**config.mk**
```make
export PLATFORM = asap7
export DESIGN_NAME = ssram_arbiter
export DESIGN_NICKNAME = d
export VERILOG_FILES = /design/src/rtl/ssram_pkg.sv /design/src/rtl/ssram_read_tag_pipe.sv /design/src/rtl/ssram_arbiter.sv
export SDC_FILE = /design/constraint.sdc
export NUM_CORES = 1
export LEC_CHECK = 0
export ABC_AREA = 1
export BUFFER_PORTS_ARGS = -buffer_cell BUFx2_ASAP7_75t_R
export CAP_MARGIN = 20
export CORE_MARGIN = 1
export CORE_UTILIZATION = 49
export CORNER = TC
export DETAILED_ROUTE_END_ITERATION = 8
export PLACE_DENSITY = 0.82
export SYNTH_ARGS = -nofsm -noshare
export SYNTH_HDL_FRONTEND = slang
export SYNTH_SLANG_ARGS = --single-unit
export TNS_END_PERCENT = 10
```
**constraint.sdc**
```tcl
# times in ps, capacitances in fF
create_clock -name CLOCK -period 750 [get_ports CLOCK]
set_clock_uncertainty 20 [all_clocks]
set_input_delay 75 -clock CLOCK [delete_from_list [all_inputs] [get_ports CLOCK]]
set_output_delay 75 -clock CLOCK [all_outputs]
set_load 3 [all_outputs]
```
**src/rtl/ssram_pkg.sv**
```systemverilog
// Shared types for the pixel-buffer SSRAM arbiter: requester IDs, bus states
// and the round-robin pick between the PPU and CPU ports.
package ssram_pkg;

  typedef logic [1:0] port_id_t;

  localparam port_id_t PORT_VGA = 2'd0;
  localparam port_id_t PORT_PPU = 2'd1;
  localparam port_id_t PORT_CPU = 2'd2;

  typedef enum logic [1:0] {
    IDLE  = 2'd0,
    READ  = 2'd1,
    TURN  = 2'd2,
    WRITE = 2'd3
  } bus_state_e;

  // Round-robin winner between PPU and CPU; ptr_cpu = 1 favours the CPU on a tie.
  function automatic port_id_t rr_pick(input logic elig_ppu, input logic elig_cpu,
                                       input logic ptr_cpu);
    port_id_t pick;
    if (elig_ppu && elig_cpu) begin
      pick = ptr_cpu ? PORT_CPU : PORT_PPU;
    end else if (elig_cpu) begin
      pick = PORT_CPU;
    end else begin
      pick = PORT_PPU;
    end
    return pick;
  endfunction

endpackage

```
**src/rtl/ssram_read_tag_pipe.sv**
```systemverilog
// READ_LAT-deep shift register of read tags (requester ID + valid). A tag
// pushed with a read grant emerges exactly when that read's data is on DQ.
module ssram_read_tag_pipe
  import ssram_pkg::*;
#(
  parameter int READ_LAT = 2
) (
  input  logic     clk,
  input  logic     rst,
  input  logic     push,
  input  port_id_t push_id,
  output logic     pop_valid,
  output port_id_t pop_id,
  output logic     inflight,
  output logic     stay
);

  logic [READ_LAT-1:0] vld_r;
  port_id_t            id_r [READ_LAT];

  // Shift tags one stage per clock; reset discards everything in flight.
  always_ff @(posedge clk or posedge rst) begin
    if (rst) begin
      vld_r <= '0;
      for (int i = 0; i < READ_LAT; i++) begin
        id_r[i] <= PORT_VGA;
      end
    end else begin
      vld_r[0] <= push;
      id_r[0]  <= push_id;
      for (int i = 1; i < READ_LAT; i++) begin
        vld_r[i] <= vld_r[i-1];
        id_r[i]  <= id_r[i-1];
      end
    end
  end

  // A tag in any stage but the last will still be in flight next cycle.
  always_comb begin
    stay = 1'b0;
    for (int i = 0; i < READ_LAT - 1; i++) begin
      stay = stay | vld_r[i];
    end
  end

  assign inflight  = |vld_r;
  assign pop_valid = vld_r[READ_LAT-1];
  assign pop_id    = id_r[READ_LAT-1];

endmodule

```
**src/rtl/ssram_arbiter.sv**
```systemverilog
// Three-port arbiter/sequencer for the pixel-buffer SSRAM. Port 0 (VGA) has
// fixed priority, ports 1/2 (PPU/CPU) share round-robin, a starvation guard
// bounds VGA monopoly, and a bus FSM inserts the read-to-write turnaround.
module ssram_arbiter
  import ssram_pkg::*;
#(
  parameter int ADDR_W     = 19,
  parameter int DATA_W     = 32,
  parameter int READ_LAT   = 2,
  parameter int STARVE_MAX = 8
) (
  input  logic                  CLOCK,
  input  logic                  RESET,
  input  logic                  req_0,
  input  logic                  we_0,
  input  logic [ADDR_W-1:0]     addr_0,
  input  logic [DATA_W-1:0]     wdata_0,
  input  logic [DATA_W/8-1:0]   be_0,
  input  logic                  req_1,
  input  logic                  we_1,
  input  logic [ADDR_W-1:0]     addr_1,
  input  logic [DATA_W-1:0]     wdata_1,
  input  logic [DATA_W/8-1:0]   be_1,
  input  logic                  req_2,
  input  logic                  we_2,
  input  logic [ADDR_W-1:0]     addr_2,
  input  logic [DATA_W-1:0]     wdata_2,
  input  logic [DATA_W/8-1:0]   be_2,
  output logic                  gnt_0,
  output logic                  gnt_1,
  output logic                  gnt_2,
  output logic                  rvalid_0,
  output logic                  rvalid_1,
  output logic                  rvalid_2,
  output logic [DATA_W-1:0]     rdata,
  output logic                  ssram_adsc_n,
  output logic                  ssram_we_n,
  output logic                  ssram_oe_n,
  output logic [DATA_W/8-1:0]   ssram_be_n,
  output logic [ADDR_W-1:0]     ssram_addr,
  output logic [DATA_W-1:0]     ssram_dq_out,
  output logic                  ssram_dq_oe,
  input  logic [DATA_W-1:0]     ssram_dq_in
);

  localparam int CNT_W = $clog2(STARVE_MAX + 1);
  localparam logic [CNT_W-1:0] STARVE_LIM = CNT_W'(STARVE_MAX);

  bus_state_e          state_r, state_nxt_s;
  logic                rr_r;
  logic [CNT_W-1:0]    starve_cnt_r;
  logic                write_ok_s, elig_1_s, elig_2_s, rr_valid_s, starve_hit_s;
  port_id_t            rr_id_s, gnt_id_s, pop_id_s;
  logic                gnt_any_s, push_s, pop_valid_s, inflight_s, stay_s;
  logic                sel_we_s;
  logic [ADDR_W-1:0]   sel_addr_s;
  logic [DATA_W-1:0]   sel_wdata_s;
  logic [DATA_W/8-1:0] sel_be_s;
  logic                unused_we_0_s;

  // The VGA port only ever reads, so its write strobe is ignored.
  assign unused_we_0_s = we_0;

  assign starve_hit_s = (starve_cnt_r == STARVE_LIM);
  assign push_s       = gnt_any_s & ~sel_we_s;

  // Pick this cycle's grant: writes wait for the read pipe to drain, the
  // starvation guard hands the slot to the round-robin winner.
  always_comb begin
    write_ok_s = ((state_r == IDLE) || (state_r == WRITE)) && !inflight_s;
    elig_1_s   = req_1 && (!we_1 || write_ok_s);
    elig_2_s   = req_2 && (!we_2 || write_ok_s);
    rr_valid_s = elig_1_s || elig_2_s;
    rr_id_s    = rr_pick(elig_1_s, elig_2_s, rr_r);
    gnt_any_s  = 1'b0;
    gnt_id_s   = PORT_VGA;
    if (RESET) begin
      gnt_any_s = 1'b0;
    end else if (rr_valid_s && (starve_hit_s || !req_0)) begin
      gnt_any_s = 1'b1;
      gnt_id_s  = rr_id_s;
    end else if (req_0) begin
      gnt_any_s = 1'b1;
      gnt_id_s  = PORT_VGA;
    end else begin
      gnt_any_s = 1'b0;
    end
  end

  // Route the granted requester's command fields toward the pin registers.
  always_comb begin
    sel_we_s    = 1'b0;
    sel_addr_s  = addr_0;
    sel_wdata_s = wdata_0;
    sel_be_s    = be_0;
    case (gnt_id_s)
      PORT_PPU: begin
        sel_we_s    = we_1;
        sel_addr_s  = addr_1;
        sel_wdata_s = wdata_1;
        sel_be_s    = be_1;
      end
      PORT_CPU: begin
        sel_we_s    = we_2;
        sel_addr_s  = addr_2;
        sel_wdata_s = wdata_2;
        sel_be_s    = be_2;
      end
      default: begin
        sel_we_s    = 1'b0;
        sel_addr_s  = addr_0;
        sel_wdata_s = wdata_0;
        sel_be_s    = be_0;
      end
    endcase
  end

  assign gnt_0 = gnt_any_s & (gnt_id_s == PORT_VGA);
  assign gnt_1 = gnt_any_s & (gnt_id_s == PORT_PPU);
  assign gnt_2 = gnt_any_s & (gnt_id_s == PORT_CPU);

  // Bus direction FSM: READ holds until the last tag reaches its final stage,
  // then TURN gives the SSRAM one cycle to release DQ.
  always_comb begin
    state_nxt_s = state_r;
    case (state_r)
      IDLE, WRITE, TURN: begin
        if (gnt_any_s) begin
          state_nxt_s = sel_we_s ? WRITE : READ;
        end else begin
          state_nxt_s = IDLE;
        end
      end
      READ: begin
        if (gnt_any_s || stay_s) begin
          state_nxt_s = READ;
        end else begin
          state_nxt_s = TURN;
        end
      end
      default: state_nxt_s = IDLE;
    endcase
  end

  // FSM, round-robin pointer and starvation counter.
  always_ff @(posedge CLOCK or posedge RESET) begin
    if (RESET) begin
      state_r      <= IDLE;
      rr_r         <= 1'b0;
      starve_cnt_r <= '0;
    end else begin
      state_r <= state_nxt_s;
      if (gnt_any_s && (gnt_id_s != PORT_VGA)) begin
        rr_r         <= ~rr_r;
        starve_cnt_r <= '0;
      end else if (!(req_1 || req_2)) begin
        starve_cnt_r <= '0;
      end else if (gnt_any_s && !starve_hit_s) begin
        starve_cnt_r <= starve_cnt_r + CNT_W'(1);
      end else begin
        starve_cnt_r <= starve_cnt_r;
      end
    end
  end

  // Registered SSRAM pins: the granted command appears the cycle after gnt.
  always_ff @(posedge CLOCK or posedge RESET) begin
    if (RESET) begin
      ssram_adsc_n <= 1'b1;
      ssram_we_n   <= 1'b1;
      ssram_oe_n   <= 1'b1;
      ssram_be_n   <= '1;
      ssram_addr   <= '0;
      ssram_dq_out <= '0;
      ssram_dq_oe  <= 1'b0;
    end else begin
      ssram_oe_n <= ~(push_s | stay_s);
      if (gnt_any_s) begin
        ssram_adsc_n <= 1'b0;
        ssram_we_n   <= ~sel_we_s;
        ssram_be_n   <= ~sel_be_s;
        ssram_addr   <= sel_addr_s;
        ssram_dq_out <= sel_wdata_s;
        ssram_dq_oe  <= sel_we_s;
      end else begin
        ssram_adsc_n <= 1'b1;
        ssram_we_n   <= 1'b1;
        ssram_be_n   <= '1;
        ssram_dq_oe  <= 1'b0;
      end
    end
  end

  // Capture read data when its tag emerges and flag the owning port.
  always_ff @(posedge CLOCK or posedge RESET) begin
    if (RESET) begin
      rdata    <= '0;
      rvalid_0 <= 1'b0;
      rvalid_1 <= 1'b0;
      rvalid_2 <= 1'b0;
    end else begin
      rvalid_0 <= pop_valid_s & (pop_id_s == PORT_VGA);
      rvalid_1 <= pop_valid_s & (pop_id_s == PORT_PPU);
      rvalid_2 <= pop_valid_s & (pop_id_s == PORT_CPU);
      if (pop_valid_s) begin
        rdata <= ssram_dq_in;
      end else begin
        rdata <= rdata;
      end
    end
  end

  ssram_read_tag_pipe #(.READ_LAT(READ_LAT)) u_tag_pipe (
    .clk      (CLOCK),
    .rst      (RESET),
    .push     (push_s),
    .push_id  (gnt_id_s),
    .pop_valid(pop_valid_s),
    .pop_id   (pop_id_s),
    .inflight (inflight_s),
    .stay     (stay_s)
  );

endmodule
```
=== After elaboration in Yosys (flattened, before gate mapping) ===
Index checks and enable logic that the tools add are counted.

* Flip-flop bits (word level): 107
* Input bits: 205
* Output and inout bits: 97

* Add/subtract/negate cells: 1
* Equal/unequal tests: 9
* Mux-type cells: 23
* Bitwise gates (word level): 12
* Reduce and logical (&&, ||, !) cells: 25

{| class="wikitable"
|+ Operators with widths
! operator !! number
|-
| one-hot mux 32 bit (2 select lines) || 1
|-
| one-hot mux 19 bit (2 select lines) || 1
|-
| two-way mux 2 bit || 8
|-
| two-way mux 4 bit || 4
|-
| == test 2 bit, second input constant || 4
|-
| one-hot mux 4 bit (2 select lines) || 1
|-
| AND 1 bit || 7
|-
| logical AND 1 bit || 7
|-
| logical OR 1 bit || 7
|-
| == test 2 x 1 -> 1 bit, second input constant || 3
|-
| logical NOT 2 bit || 3
|-
| two-way mux 1 bit || 6
|-
| logical NOT 1 bit || 5
|-
| adder 4 x 1 -> 4 bit, second input constant || 1
|-
| == test 4 bit, second input constant || 1
|-
| NOT 4 bit || 1
|-
| one-hot mux 2 bit (2 select lines) || 1
|-
| inequality test 3 x 2 -> 1 bit, second input constant || 1
|-
| NOT 1 bit || 3
|-
| OR reduction 3 bit || 1
|-
| one-hot mux 1 bit (2 select lines) || 1
|-
| nonzero test 2 bit || 1
|-
| OR reduction 2 bit || 1
|-
| OR 1 bit || 1
|}

=== Depth between registers and ports, before layout ===
Gate-level depths: netlist (run 1).

* Depth in word-level cells: 15
* Gate-level depth with buffers: 11

=== Modules after synthesis ===
Synthesis (run 1) repeated with hierarchy kept, for this count alone.

* Cells, all modules: 642
* Area total of the unflattened synthesis: 89.171 sq um

{| class="wikitable"
|+ Modules (own cells, without submodules)
! module !! times used !! cells an instance !! area an instance (sq um) !! sequential area each (sq um)
|-
| ssram_arbiter || 1 || 625 || 86.153 || 38.287
|-
| ssram_read_tag_pipe || 1 || 17 || 3.018 || 2.274
|}

=== Least setup slack after synthesis (run 1) ===
OpenSTA, ideal clock, no wires.

* Path type: input-to-output
* Start point: input RESET
* End point: output gnt_0
* Data arrival time: 582.4 ps
* Required time: 655.0 ps
* Slack: 72.6 ps
* Cell stages on the path: 4
* Cells stage by stage: INVx1 > OAI21x1 > NOR2x2 > BUFx6f

* Word-level cells in the longest chain between the ends: 3

{| class="wikitable"
|+ Ends and longest elaborated chain
! what !! RTL line !! text
|-
| from (decl) || ssram_arbiter.sv:13 || <nowiki>input logic RESET,</nowiki>
|-
| two-way mux 2 bit || ssram_arbiter.sv:77 || <nowiki>if (RESET) begin</nowiki>
|-
| logical NOT 2 bit || ssram_arbiter.sv:118 || <nowiki>assign gnt_0 = gnt_any_s & (gnt_id_s == PORT_VGA);</nowiki>
|-
| AND 1 bit (*) || ssram_arbiter.sv:118 ||
|-
| to (decl) || ssram_arbiter.sv:29 || <nowiki>output logic gnt_0,</nowiki>
|}

Mark *: on every way between the ends. The rest lies on a longest branch, timed or not.

=== Worst setup path in the final report (run 1) ===
* Start point: register state_r[0]
* End point: output gnt_2

* Word-level cells in the longest chain between the ends: 11

{| class="wikitable"
|+ Ends and longest elaborated chain
! what !! RTL line !! text
|-
| from (decl) || ssram_arbiter.sv:49 || <nowiki>bus_state_e state_r, state_nxt_s;</nowiki>
|-
| from (signal assigned) || ssram_arbiter.sv:152 || <nowiki>state_r <= state_nxt_s;</nowiki>
|-
| == test 2 bit / logical NOT 2 bit (equally long branches) || ssram_arbiter.sv:70 || <nowiki>write_ok_s = ((state_r == IDLE) || (state_r == WRITE)) && !inflight_s;</nowiki>
|-
| logical OR 1 bit (*) || ssram_arbiter.sv:70 ||
|-
| logical AND 1 bit (*) || ssram_arbiter.sv:70 ||
|-
| logical OR 1 bit (on tied branches) || ssram_arbiter.sv:72, ssram_arbiter.sv:71 ||
|-
| logical AND 1 bit (on tied branches) || ssram_arbiter.sv:72, ssram_arbiter.sv:71 ||
|-
| two-way mux 2 bit (tied with other cells) || ssram_pkg.sv:24 || <nowiki>end else if (elig_cpu) begin</nowiki>
|-
| two-way mux 2 bit / logical AND 1 bit (equally long branches) || ssram_pkg.sv:22, ssram_arbiter.sv:79 ||
|-
| two-way mux 2 bit || ssram_arbiter.sv:79 || <nowiki>end else if (rr_valid_s && (starve_hit_s || !req_0)) begin</nowiki>
|-
| two-way mux 2 bit || ssram_arbiter.sv:77 ||
|-
| == test 2 bit || ssram_arbiter.sv:120 || <nowiki>assign gnt_2 = gnt_any_s & (gnt_id_s == PORT_CPU);</nowiki>
|-
| AND 1 bit (*) || ssram_arbiter.sv:120 ||
|-
| to (decl) || ssram_arbiter.sv:31 || <nowiki>output logic gnt_2,</nowiki>
|}

Marked as above.

==> results of run 1 <==
==> final cells by class <==
type | instances | area (sq um) | share of cell area (%)
multi-input combinational | 367 | 37.8 | 30.7
tie | 107 | 4.68 | 3.79
sequential | 107 | 40.6 | 32.9
inverter | 123 | 5.44 | 4.41
clock buffer | 10 | 1.12 | 0.910
clock inverter | 6 | 1.09 | 0.887
timing repair buffer | 406 | 29.8 | 24.2
tap | 96 | 2.80 | 2.27
==> through the flow <==
stage                     worst slack [ps]  area, sq um  hold WS, ps  total power, uW
after floorplan                       72.6         91.3         26.6              326
after global placement                 234          114         26.8              384
after detailed placement               232          114         27.5              386
after CTS                              154          121       0.0535              491
after global routing                   133          123       0.0341              511
final                                  159          123         2.41              492
==> critical path, stage by stage, from the launching register on <==
cell and delay (ps):
DFFASRHQNx1 83, AND2x2 32, OAI21x1 18, AOI21x1 22, OAI21x1 62, BUFx3 61
NOR2x2 80, BUFx2 54
==> registers in the layout (all words and copies together), names as in the netlist <==
register,count
rdata,32
ssram_dq_out,32
ssram_addr,19
ssram_be_n,4
starve_cnt_r,4
state_r,2
u_tag_pipe.id_r,2
u_tag_pipe.pop_id,2
u_tag_pipe.vld_r,2
rr_r,1
rvalid_0,1
rvalid_1,1
rvalid_2,1
ssram_adsc_n,1
ssram_dq_oe,1
ssram_oe_n,1
ssram_we_n,1
==> report_power, final <==
part           switching [uW]  total [uW]  internal [uW]
sequential               18.7         195            176
clock                    61.7        94.9           33.2
combinational             114         202           88.1
==> metal layers <==
layer | GRT usage (%) | up-vias | part of all wire, %
M3 | 21.4 | 557 | 46
M1 | - | 2835 | -
M4 | 5.23 | 184 | 14
M5 | 6.32 | 0 | 9.7
M2 | 22.5 | 3662 | 30
M6 | 0 | 0 | 0
M7 | 0 | - | 0
==> cell families (layout without fill, tap and decap cells) <==
group / Yosys count / in the layout / synth area share [%]
compound gates: 188 / 188 / 25.1
xor+xnor: 2 / 2 / 0.370
buf+inv: 155 / 545 / 9.47
flops: 107 / 107 / 46.8
other cells: 1 / 107 / 0.0505
simple gates: 177 / 177 / 18.3
==> synth_stat cells <==
cell / count / area [sq um]
AOI21x1: 109 / 12.7
INVx1: 122 / 5.34
BUFx3: 3 / 0.262
TIEHIx1: 1 / 0.0437
AO21x1: 34 / 2.97
NAND3x1: 1 / 0.160
AND3x1: 4 / 0.350
DFFASRHQNx1: 107 / 40.6
BUFx2: 22 / 1.60
BUFx6f: 5 / 0.729
OA21x2: 1 / 0.102
NAND2x1: 42 / 3.67
INVx2: 1 / 0.0583
BUFx4f: 1 / 0.117
OAI21x1: 17 / 1.98
NOR2x2: 2 / 0.292
NOR2x1: 95 / 8.31
XOR2x2: 2 / 0.321
AOI22x1: 27 / 3.94
AND2x2: 30 / 2.62
NOR3x1: 2 / 0.321
BUFx4: 1 / 0.102
OR3x1: 1 / 0.0875
==> worst min-delay path by stage <==
stage / slack (ps) / to / cells past startpoint / start
after global placement: 27 / u_tag_pipe.pop_id[0] / 1 / u_tag_pipe.id_r[2]
after global routing: 0.03 / ssram_dq_out[8] / 3 / wdata_2[8]
final: 2 / ssram_addr[13] / 3 / addr_0[13]
after detailed placement: 27 / u_tag_pipe.pop_id[0] / 1 / u_tag_pipe.id_r[2]
after floorplan: 27 / u_tag_pipe.pop_id[0] / 1 / u_tag_pipe.id_r[2]
after CTS: 0.05 / rdata[28] / 2 / ssram_dq_in[28]
==> timing repair <==
action / CTS / global route
hold endpoints to repair: 39 / 23
setup buffers: 0 / 0
hold buffers: 70 / 27
endpoints found under the setup margin: 0 / 0
==> reports/results.txt, run 1 <==
Worst Path Max Fanout - 32
F_max - 1690 MHz
Setup_tns - 0 ps
Worst Setup End Kind - output pin
Commonest non-fill, non-tap cell in the layout - BUFx2
CTS Root Cell - BUFx4
First-pass GRT wire length - 3360 um
# IOs - 302
Clk slew on worst S/H paths - 33 ps
RSZ-0062 raised after global routing - false
Drt first pass iters - 4
Most frequent cells in the layout - BUFx2, INVx1, AOI21x1
All-Layer GR Usage - 11.2%
Antenna violation net count after detailed routing - 0
Post-route DRC - 0
R2R Setup Slk - 202 ps
Routed wire length per instance - 1.75 um
Crit path capture - gnt_2
Port bufs - 300
DP Cell Count - 1109
Post-layout nets - 1326
Total congestion overflow - 0
Num rows - 48
Cts bufs inserted - 9
Clock latency on the worst-skew pair - 68 ps
Largest net degree at the start of global routing - 68
Worst flop-to-flop path endpoint - ssram_dq_out[22]
Max Slew Vio Count - 0
Worst relative slew slack - 29.7%
Max cap viols - 0
Avg Cell Area, Syn - 0.138 sq um
Final Hold Viols - 0
Outcome - finished, final reports clean
Crit path DAT - 496 ps
Cell variety after synth - 23
CTS tree - done
WP data required - 655 ps
Die area - 234 sq um
Layout Cells excl Fill - 1222
Sink Count - 107
Die height - 15.3 um
Synth Register Bits - 107
M3 WL - 983 um
# diodes - 0
Worst setup startpoint - state_r[0]
Final wirelength - 2140 um
H-tree Lvls - 3
Clock buffer depth - 2
Vias per inst - 5.92
Share of cells above drive strength 1 - 40.9%
GPL Wtd Cong - 0.554
Initial Util - 50.5%
Reg2Reg Depth - 11
Setup CP Type - reg -> out
RR Startpoint - state_r[0]
Area Growth Syn to Fin - 42.3%
Worst-Margin Slew - 225 ps
Dpl hpwl - 1600 um
Post_cts resized - 0
Vias in the first global route - 7200
Period utilisation layout - 78.8%
Final Critical Period - 591 ps
Die Span X - 15.3 um
Core box area - 171 sq um
Max VDD drop - 1.33 mV
M4 wire len - 302 um
M2 Wirelength - 648 um
Iter 0 DRT Violations - 106
Leak - 0.0807 uW
Fill count - 901
Synth warn - 1
Seq/Total Area, Yosys - 46.8%
Mapped Cells - 630
Fin util - 71.9%
Mapped cell area - 86.7 sq um
Vias - 7238
Crit path launch type - register
Finish-stage setup viols - 0
Worst min path class - in -> reg
Power per cell area - 3990 nW/um^2
Power figures use the tool's default switching activity.
==> run 2, diff against run 1 <==
--- a/config.mk
+++ b/config.mk
@@ -5,14 +5,14 @@
 export SDC_FILE = /design/constraint.sdc
 export NUM_CORES = 1
 export LEC_CHECK = 0
-export ABC_AREA = 1
+export ABC_AREA = 0
 export BUFFER_PORTS_ARGS = -buffer_cell BUFx2_ASAP7_75t_R
 export CAP_MARGIN = 20
 export CORE_MARGIN = 1
-export CORE_UTILIZATION = 49
+export CORE_UTILIZATION = 44
 export CORNER = TC
 export DETAILED_ROUTE_END_ITERATION = 8
-export PLACE_DENSITY = 0.82
+export PLACE_DENSITY = 0.79
 export SYNTH_ARGS = -nofsm -noshare
 export SYNTH_HDL_FRONTEND = slang
 export SYNTH_SLANG_ARGS = --single-unit
==> constraint.sdc (replaced) <==
# times in ps, capacitances in fF
create_clock -name CLOCK -period 480 [get_ports CLOCK]
set_clock_uncertainty 20 [all_clocks]
set_input_delay 48 -clock CLOCK [delete_from_list [all_inputs] [get_ports CLOCK]]
set_output_delay 48 -clock CLOCK [all_outputs]
set_load 3 [all_outputs]
==> run 2 against run 1 <==
Against the previous run: worst setup slack worse by 130 ps; area after synthesis is 6.5% lower; utilization is 7.0 points lower; wire length is 4.9% higher; combinational power is 58% higher; final area is 5.9% lower; sequential power is 57% higher; final cell count is 8.5% lower; register-to-register slack worse by 150 ps; critical endpoint unchanged.
==> reports/results.txt, run 2 <==
Post-route DRC - 0 (unchanged)
Largest family of logic cells by synthesized area - compound AO/OA/AOI/OAI gates (unchanged)
Dpl hpwl - 1640 um (was 1600 um)
Synth Flop Type - DFFASRHQNx1 (unchanged)
M4 wire len - 398 um (was 302 um)
Mapped Cells - 531 (was 630)
Routed wire length per instance - 2.01 um (was 1.75 um)
Xor and xnor area share after synthesis - 0.612% (was 0.370%)
Max VDD drop - 1.79 mV (was 1.33 mV)
Leading area contributor after synthesis - DFFASRHQNx1 (unchanged)
GPL Wtd Cong - 0.577 (was 0.554)
Core box area - 179 sq um (was 171 sq um)
WP data required - 412 ps (was 655 ps)
Commonest non-fill, non-tap cell in the layout - BUFx2 (unchanged)
Adder-Cell Fraction of Synth Area - 0% (unchanged)
Largest net degree at the start of global routing - 58 (was 68)
Die height - 15.6 um (was 15.3 um)
P_sw - 262 uW (was 194 uW)
Clock buffer depth - 2 (unchanged)
Worst setup margin - 30.3 ps (was 159 ps)
M3 Use GR - 20.5% (was 21.4%)
CTS Root Cell - BUFx4 (unchanged)
First-pass GRT wire length - 3410 um (was 3360 um)
Vias in the first global route - 6985 (was 7200)
Final Hold Viols - 0 (unchanged)
Worst relative slew slack - 42.1% (was 29.7%)
M4 Usage GRT - 7.44% (was 5.23%)
Post_cts resized - 0 (unchanged)
Synthesized-area fraction occupied by and/or/nand/nor cells - 10.4% (was 18.3%)
Top post-synthesis cells by area - DFFASRHQNx1, AO222x2, OA21x2 (was DFFASRHQNx1, AOI21x1, NOR2x1)
Finish-stage setup viols - 0 (unchanged)
Worst Path Max Fanout - 40 (was 32)
Sequential cell fraction of total power - 40.9% (was 39.6%)
Power per cell area - 6480 nW/um^2 (was 3990 nW/um^2)
Final wirelength - 2250 um (was 2140 um)
Clock network fraction of design power - 16.5% (was 19.3%)
M2 Use GR - 21.7% (was 22.5%)
Num rows - 49 (was 48)
Setup CP Type - reg -> out (unchanged)
Initial Util - 45.4% (was 50.5%)
Async SR Flop Fraction - 100% (unchanged)
Avg Cell Area, Syn - 0.153 sq um (was 0.138 sq um)
Clk slew on worst S/H paths - 29 ps (was 33 ps)
Drt first pass iters - 4 (unchanged)
Max cap viols - 0 (unchanged)
Post-layout nets - 1224 (was 1326)
Antenna violation net count after detailed routing - 0 (unchanged)
CTS tree - done (unchanged)
Sink Count - 107 (unchanged)
Vias - 7289 (was 7238)
Cell variety after synth - 32 (was 23)
All-Layer GR Usage - 10.9% (was 11.2%)
Synth top cells by count - INVx1, DFFASRHQNx1, OA21x2 (was INVx1, AOI21x1, DFFASRHQNx1)
Cts bufs inserted - 9 (unchanged)
# diodes - 0 (unchanged)
Vias per inst - 6.52 (was 5.92)
Outcome - finished, final reports clean (unchanged)
Seq/Total Area, Yosys - 50.0% (was 46.8%)
Clock latency on the worst-skew pair - 65 ps (was 68 ps)
Setup_tns - 0 ps (unchanged)
Worst-Margin Slew - 185 ps (was 225 ps)
Max Slew Vio Count - 0 (unchanged)
H-tree Lvls - 3 (unchanged)
Synth warn - 1 (unchanged)
Fill count - 905 (was 901)
Top-count cell post-synth - INVx1 (unchanged)
F_max - 2220 MHz
Crit path launch type - register (unchanged)
Share of cells above drive strength 1 - 57.1% (was 40.9%)
Crit path DAT - 382 ps (was 496 ps)
Setup WS pre-CTS - 73.1 ps (was 232 ps)
Mapped cell area - 81.1 sq um (was 86.7 sq um)
Total congestion overflow - 0 (unchanged)
Biggest regs - rdata: 32 flops, ssram_dq_out: 32 flops, ssram_addr: 19 flops (unchanged)
Compound-Gate Fraction of Synth Area - 27.8% (was 25.1%)
Period utilisation layout - 93.7%
Area Growth Syn to Fin - 43.1% (was 42.3%)
RSZ-0062 raised after global routing - false (unchanged)
Most frequent cells in the layout - BUFx2, INVx1, DFFASRHQNx1, TIEHIx1, OA21x2 (was BUFx2, INVx1, AOI21x1)
Final Critical Period - 450 ps
M2 Wirelength - 694 um (was 648 um)
Sw Ratio - 34.8% (was 39.5%)
Die area - 242 sq um (was 234 sq um)
Internal power - 490 uW (was 297 uW)
Die Span X - 15.6 um (was 15.3 um)
Combinational Power Share - 42.6% (was 41.1%)
Leak - 0.0775 uW (was 0.0807 uW)
Grt peak-use layer - M2 (unchanged)
M3 WL - 1030 um (was 983 um)
Synth Register Bits - 107 (unchanged)
Port bufs - 300 (unchanged)
Yosys top cell area share - 50.0% (was 46.8%)
# IOs - 302 (unchanged)
Worst Setup End Kind - output pin (unchanged)
Iter 0 DRT Violations - 190 (was 106)
Worst min path class - in -> reg (unchanged)
-- run 2: cell count changes after synthesis, sizes merged, moves of 8 or more --
cell / delta
AO221: +23
AO222: +33
AOI21: -109
AOI22: -25
BUF: +8
INV: -13
NAND2: -8
NOR2: -96
OA21: +51
OA22: +22
OAI21: -14
-- run 2: power by group through the flow --
stage          Sequential [uW]  Combinational, uW  Clock (uW)
2_1_floorplan              311                215           0
3_3_place_gp               313                300           0
3_5_place_dp               314                302           0
4_1_cts                    307                316         127
5_1_grt                    310                334         134
6_report                   307                320         124
-- run 2: worst paths after layout --
path	startpoint	endpoint	slack (ps)	depth (start not counted)
worst min register to register	u_tag_pipe.id_r[2]	u_tag_pipe.pop_id[0]	26	1
max in group asynchronous	RESET	ssram_adsc_n	192	6
worst min-delay path	wdata_2[27]	ssram_dq_out[27]	4	3
worst max-delay path	u_tag_pipe.vld_r[0]	gnt_2	30	5
worst max register to register	u_tag_pipe.vld_r[0]	ssram_dq_out[8]	56	7
min in group asynchronous	RESET	rdata[13]	8	4
-- run 2: layout make-up --
class / count / area, sq um / area share, %
flip-flops and latches: 107 / 40.6 / 35.0
clock buffers: 12 / 1.27 / 1.09
multi-input cells: 273 / 31.5 / 27.1
tie cells: 107 / 4.68 / 4.03
well taps: 98 / 2.86 / 2.46
repair buffers: 411 / 30.3 / 26.1
inverters: 110 / 4.86 / 4.18
-- run 2: cell families after synthesis --
kind of cell,count (synthesis)
other,1
AOI/OAI and AO/OA,178
buffers and inverters,150
xor gates and xnor gates,3
DFF,107
and+or+nand+nor,92
-- run 2: through the flow --
stage	hold slack [ps]	cell area, sq um	instances	total power [uW]	utilization [%]
global route	0.0296	116	1118	777	65.0
floorplan	26.6	85.7	637	526	-
detailed placement	27.1	107	1006	616	60.2
global placement	26.8	107	1006	613	60.2
finish	4.33	116	1118	752	65.0
CTS	0.231	115	1099	750	64.2
-- run 2: critical path, stage by stage, from the launching register on --
cell and delay [ps]:
DFFASRHQNx1 81, AND3x1 39, AO22x2 31, AND5x2 67
BUFx6f 40, BUFx2 39
-- run 2: routing by layer --
layer  up-vias  share of wire [%]
M5           0                5.6
M4         145                 18
M6           0                  0
M1        2689                  -
M7           -                  0
M2        3786                 31
M3         669                 46
-- run 2: timing repair --
| item | CTS | global route |
|---|---|---|
| setup buffers | 0 | 0 |
| hold buffers | 81 | 19 |
| hold endpoints to repair | 54 | 18 |
==> run 3, diff against run 2 <==
--- a/config.mk
+++ b/config.mk
@@ -8,12 +8,15 @@
 export ABC_AREA = 0
 export BUFFER_PORTS_ARGS = -buffer_cell BUFx2_ASAP7_75t_R
 export CAP_MARGIN = 20
+export CORE_ASPECT_RATIO = 1.1
 export CORE_MARGIN = 1
-export CORE_UTILIZATION = 44
+export CORE_UTILIZATION = 43
 export CORNER = TC
 export DETAILED_ROUTE_END_ITERATION = 8
-export PLACE_DENSITY = 0.79
+export PLACE_DENSITY = 0.78
 export SYNTH_ARGS = -nofsm -noshare
 export SYNTH_HDL_FRONTEND = slang
+export SYNTH_HIERARCHICAL = 1
+export SYNTH_MINIMUM_KEEP_SIZE = 0
 export SYNTH_SLANG_ARGS = --single-unit
 export TNS_END_PERCENT = 10
==> run 3 against run 2 <==
Against the previous run: final cell count is 8.1% higher; total power is 0.62% higher; sequential power is 4% lower; first-iteration DRC count is 22% lower; critical path depth is 4 higher; count of clock-buffer cells in the layout is 2 lower; final area is 4.2% higher; area after synthesis is 3.8% lower; synthesized cell count is 0.94% lower; maximum frequency is 2.2% higher; global-route usage is 0.31 points higher; critical endpoint is now ssram_addr[12].
==> reports/results.txt, run 3 <==
Outcome - finished, final reports clean (unchanged)
Die height - 16.1 um (was 15.6 um)
Cts bufs inserted - 9 (unchanged)
H-tree Lvls - 3 (unchanged)
Synth warn - 33 (was 1)
Cell variety after synth - 34 (was 32)
Crit path DAT - 486 ps (was 382 ps)
Seq/Total Area, Yosys - 52.0% (was 50.0%)
Period utilisation layout - 91.6% (was 93.7%)
Die area - 239 sq um (was 242 sq um)
Clk slew on worst S/H paths - 34 ps (was 29 ps)
Vias - 7566 (was 7289)
WP data required - 526 ps (was 412 ps)
Clock buffer depth - 2 (unchanged)
Sink Count - 107 (unchanged)
Yosys top cell area share - 52.0% (was 50.0%)
All-Layer GR Usage - 11.2% (was 10.9%)
CTS tree - done (unchanged)
CTS Root Cell - BUFx4 (unchanged)
Max cap viols - 0 (unchanged)
Biggest regs - rdata: 32 flops, ssram_dq_out: 32 flops, ssram_addr: 19 flops (unchanged)
Total congestion overflow - 0 (unchanged)
Dpl hpwl - 1570 um (was 1640 um)
Crit-path max cell delay - 72 ps (was 81 ps)
Synth Register Bits - 107 (unchanged)
Routed wire length per instance - 1.90 um (was 2.01 um)
Most frequent cells in the layout - BUFx2, INVx1, DFFASRHQNx1, TIEHIx1, OA21x2 (unchanged)
Initial Util - 43.4% (was 45.4%)
Area Growth Syn to Fin - 55.0% (was 43.1%)
Combinational Power Share - 41.7% (was 42.6%)
Setup bufs post-CTS - 0 (unchanged)
Leading area contributor after synthesis - DFFASRHQNx1 (unchanged)
Final wirelength - 2300 um (was 2250 um)
Vias per inst - 6.26 (was 6.52)
Share of cells above drive strength 1 - 59.8% (was 57.1%)
# diodes - 0 (unchanged)
Internal power - 486 uW (was 490 uW)
Top post-synthesis cells by area - DFFASRHQNx1, AO222x2, INVx1 (was DFFASRHQNx1, AO222x2, OA21x2)
Setup_tns - 0 ps (unchanged)
Clock network fraction of design power - 19.5% (was 16.5%)
Worst-Margin Slew - 168 ps (was 185 ps)
Sequential cell fraction of total power - 38.8% (was 40.9%)
Antenna violation net count after detailed routing - 0 (unchanged)
Num rows - 52 (was 49)
Finish-stage setup viols - 0 (unchanged)
# IOs - 302 (unchanged)
Setup CP Type - reg -> reg (was reg -> out)
CP Cell Sequence - XOR2x2, OAI21x1, AOI221x1, NOR2x2, INVx2, BUFx3, AO222x2, BUFx2, AO21x2 (was AND3x1, AO22x2, AND5x2, BUFx6f, BUFx2)
Async SR Flop Fraction - 100% (unchanged)
Synth top cells by count - INVx1, DFFASRHQNx1, OA21x2 (unchanged)
Worst setup margin - 40.1 ps (was 30.3 ps)
First-pass GRT wire length - 3470 um (was 3410 um)
Clock latency on the worst-skew pair - 69 ps (was 65 ps)
Mapped cell area - 78.0 sq um (was 81.1 sq um)
Crit path launch type - register (unchanged)
GPL Wtd Cong - 0.571 (was 0.577)
Vias in the first global route - 7042 (was 6985)
DP Cell Count - 1009 (was 1006)
Port bufs - 300 (unchanged)
Fill count - 865 (was 905)
Layout Cells excl Fill - 1209 (was 1118)
Setup WS pre-CTS - 67.2 ps (was 73.1 ps)
Slowest CP cell - DFFASRHQNx1 (unchanged)
Core box area - 180 sq um (was 179 sq um)
Commonest non-fill, non-tap cell in the layout - BUFx2 (unchanged)
P_sw - 271 uW (was 262 uW)
Post-layout nets - 1305 (was 1224)
Worst Path Max Fanout - 25 (was 40)
Sw Ratio - 35.8% (was 34.8%)
Power per cell area - 6250 nW/um^2 (was 6480 nW/um^2)
RSZ-0062 raised after global routing - false (unchanged)
Worst relative slew slack - 47.5% (was 42.1%)
Top cell family by delay on the critical path - compound AO/OA/AOI/OAI gates (was simple AND/OR/NAND/NOR gates)
Fin Hold WS - 2.37 ps (was 4.33 ps)
Leak - 0.0827 uW (was 0.0775 uW)
Largest net degree at the start of global routing - 43 (was 58)
Worst min path class - in -> reg (unchanged)
Die Span X - 14.8 um (was 15.6 um)
Post-route DRC - 0 (unchanged)
Max VDD drop - 2.80 mV (was 1.79 mV)
Critical path buffer and inverter count - 3 (was 2)
Max Slew Vio Count - 0 (unchanged)
Iter 0 DRT Violations - 148 (was 190)
Top-count cell post-synth - INVx1 (unchanged)
Avg Cell Area, Syn - 0.148 sq um (was 0.153 sq um)
Total power - 756 uW (was 752 uW)
Mapped Cells - 526 (was 531)
Post_cts resized - 0 (unchanged)
Synth Flop Type - DFFASRHQNx1 (unchanged)
Drt first pass iters - 4 (unchanged)
F_max - 2270 MHz (was 2220 MHz)
Worst Setup End Kind - register (was output pin)
Final Critical Period - 440 ps (was 450 ps)
Final Hold Viols - 0 (unchanged)
-- run 3: cell families after synthesis --
family	share of synthesized area [%]
other cells	0.112
xor+xnor	0.617
compound gates	26.3
buf+inv	12.4
flops	52.0
simple gates	8.56
-- run 3: stage by stage --
step	utilization [%]	area, sq um
final	67.3	121
after global routing	67.3	121
after CTS	65.4	118
after detailed placement	58.7	106
after global placement	58.7	106
after floorplan	-	82.6
-- run 3: metal layers --
metal  share of wire (%)  wire length, um  track usage [%]  up-vias
M1                     -                -                -     2790
M2                    31              722             23.8     3904
M3                    47             1090             21.9      708
M4                    15              336             4.83      164
M5                   6.6              151             4.64        0
M6                     0                0                0        0
M7                     0                0                0        -
-- run 3: path summary, 6_finish.rpt --
kind                       slack (ps)          startpoint  cells after the start                   end
max in group asynchronous         301               RESET                      4             rdata[31]
min in group asynchronous           6               RESET                      3   u_tag_pipe/vld_r[0]
min reg2reg                        25  u_tag_pipe/id_r[3]                      1  u_tag_pipe/pop_id[1]
max                                40          state_r[0]                      9        ssram_addr[12]
min                                 2      ssram_dq_in[3]                      5              rdata[3]
max reg2reg                        40          state_r[0]                      9        ssram_addr[12]
-- run 3: area by class of cell --
cell class | instances | area (sq um) | area share, %
clock inverters | 6 | 0.904 | 0.747
clock buffers | 10 | 1.09 | 0.904
inverters | 146 | 6.53 | 5.40
well taps | 104 | 3.03 | 2.51
repair buffers | 496 | 36.5 | 30.1
multi-input cells | 233 | 27.7 | 22.9
tie cells | 107 | 4.68 | 3.87
flip-flops and latches | 107 | 40.6 | 33.5
-- run 3: power groups by stage --
stage | registers (uW) | clock network [uW] | logic (uW)
floorplan | 299 | 0 | 188
global placement | 300 | 0 | 272
detailed placement | 301 | 0 | 274
CTS | 294 | 149 | 300
global route | 296 | 156 | 328
finish | 294 | 147 | 315
-- run 3: repair_timing --
item                                    CTS  global route
hold endpoints to repair                 78            28
hold buffers                            138            46
endpoints found under the setup margin    0             0
-- run 3: tightest hold or removal path, stage by stage --
cell and delay [ps]:
BUFx2 15, BUFx2 17, INVx1 7, NAND2x1 7, OA21x2 16
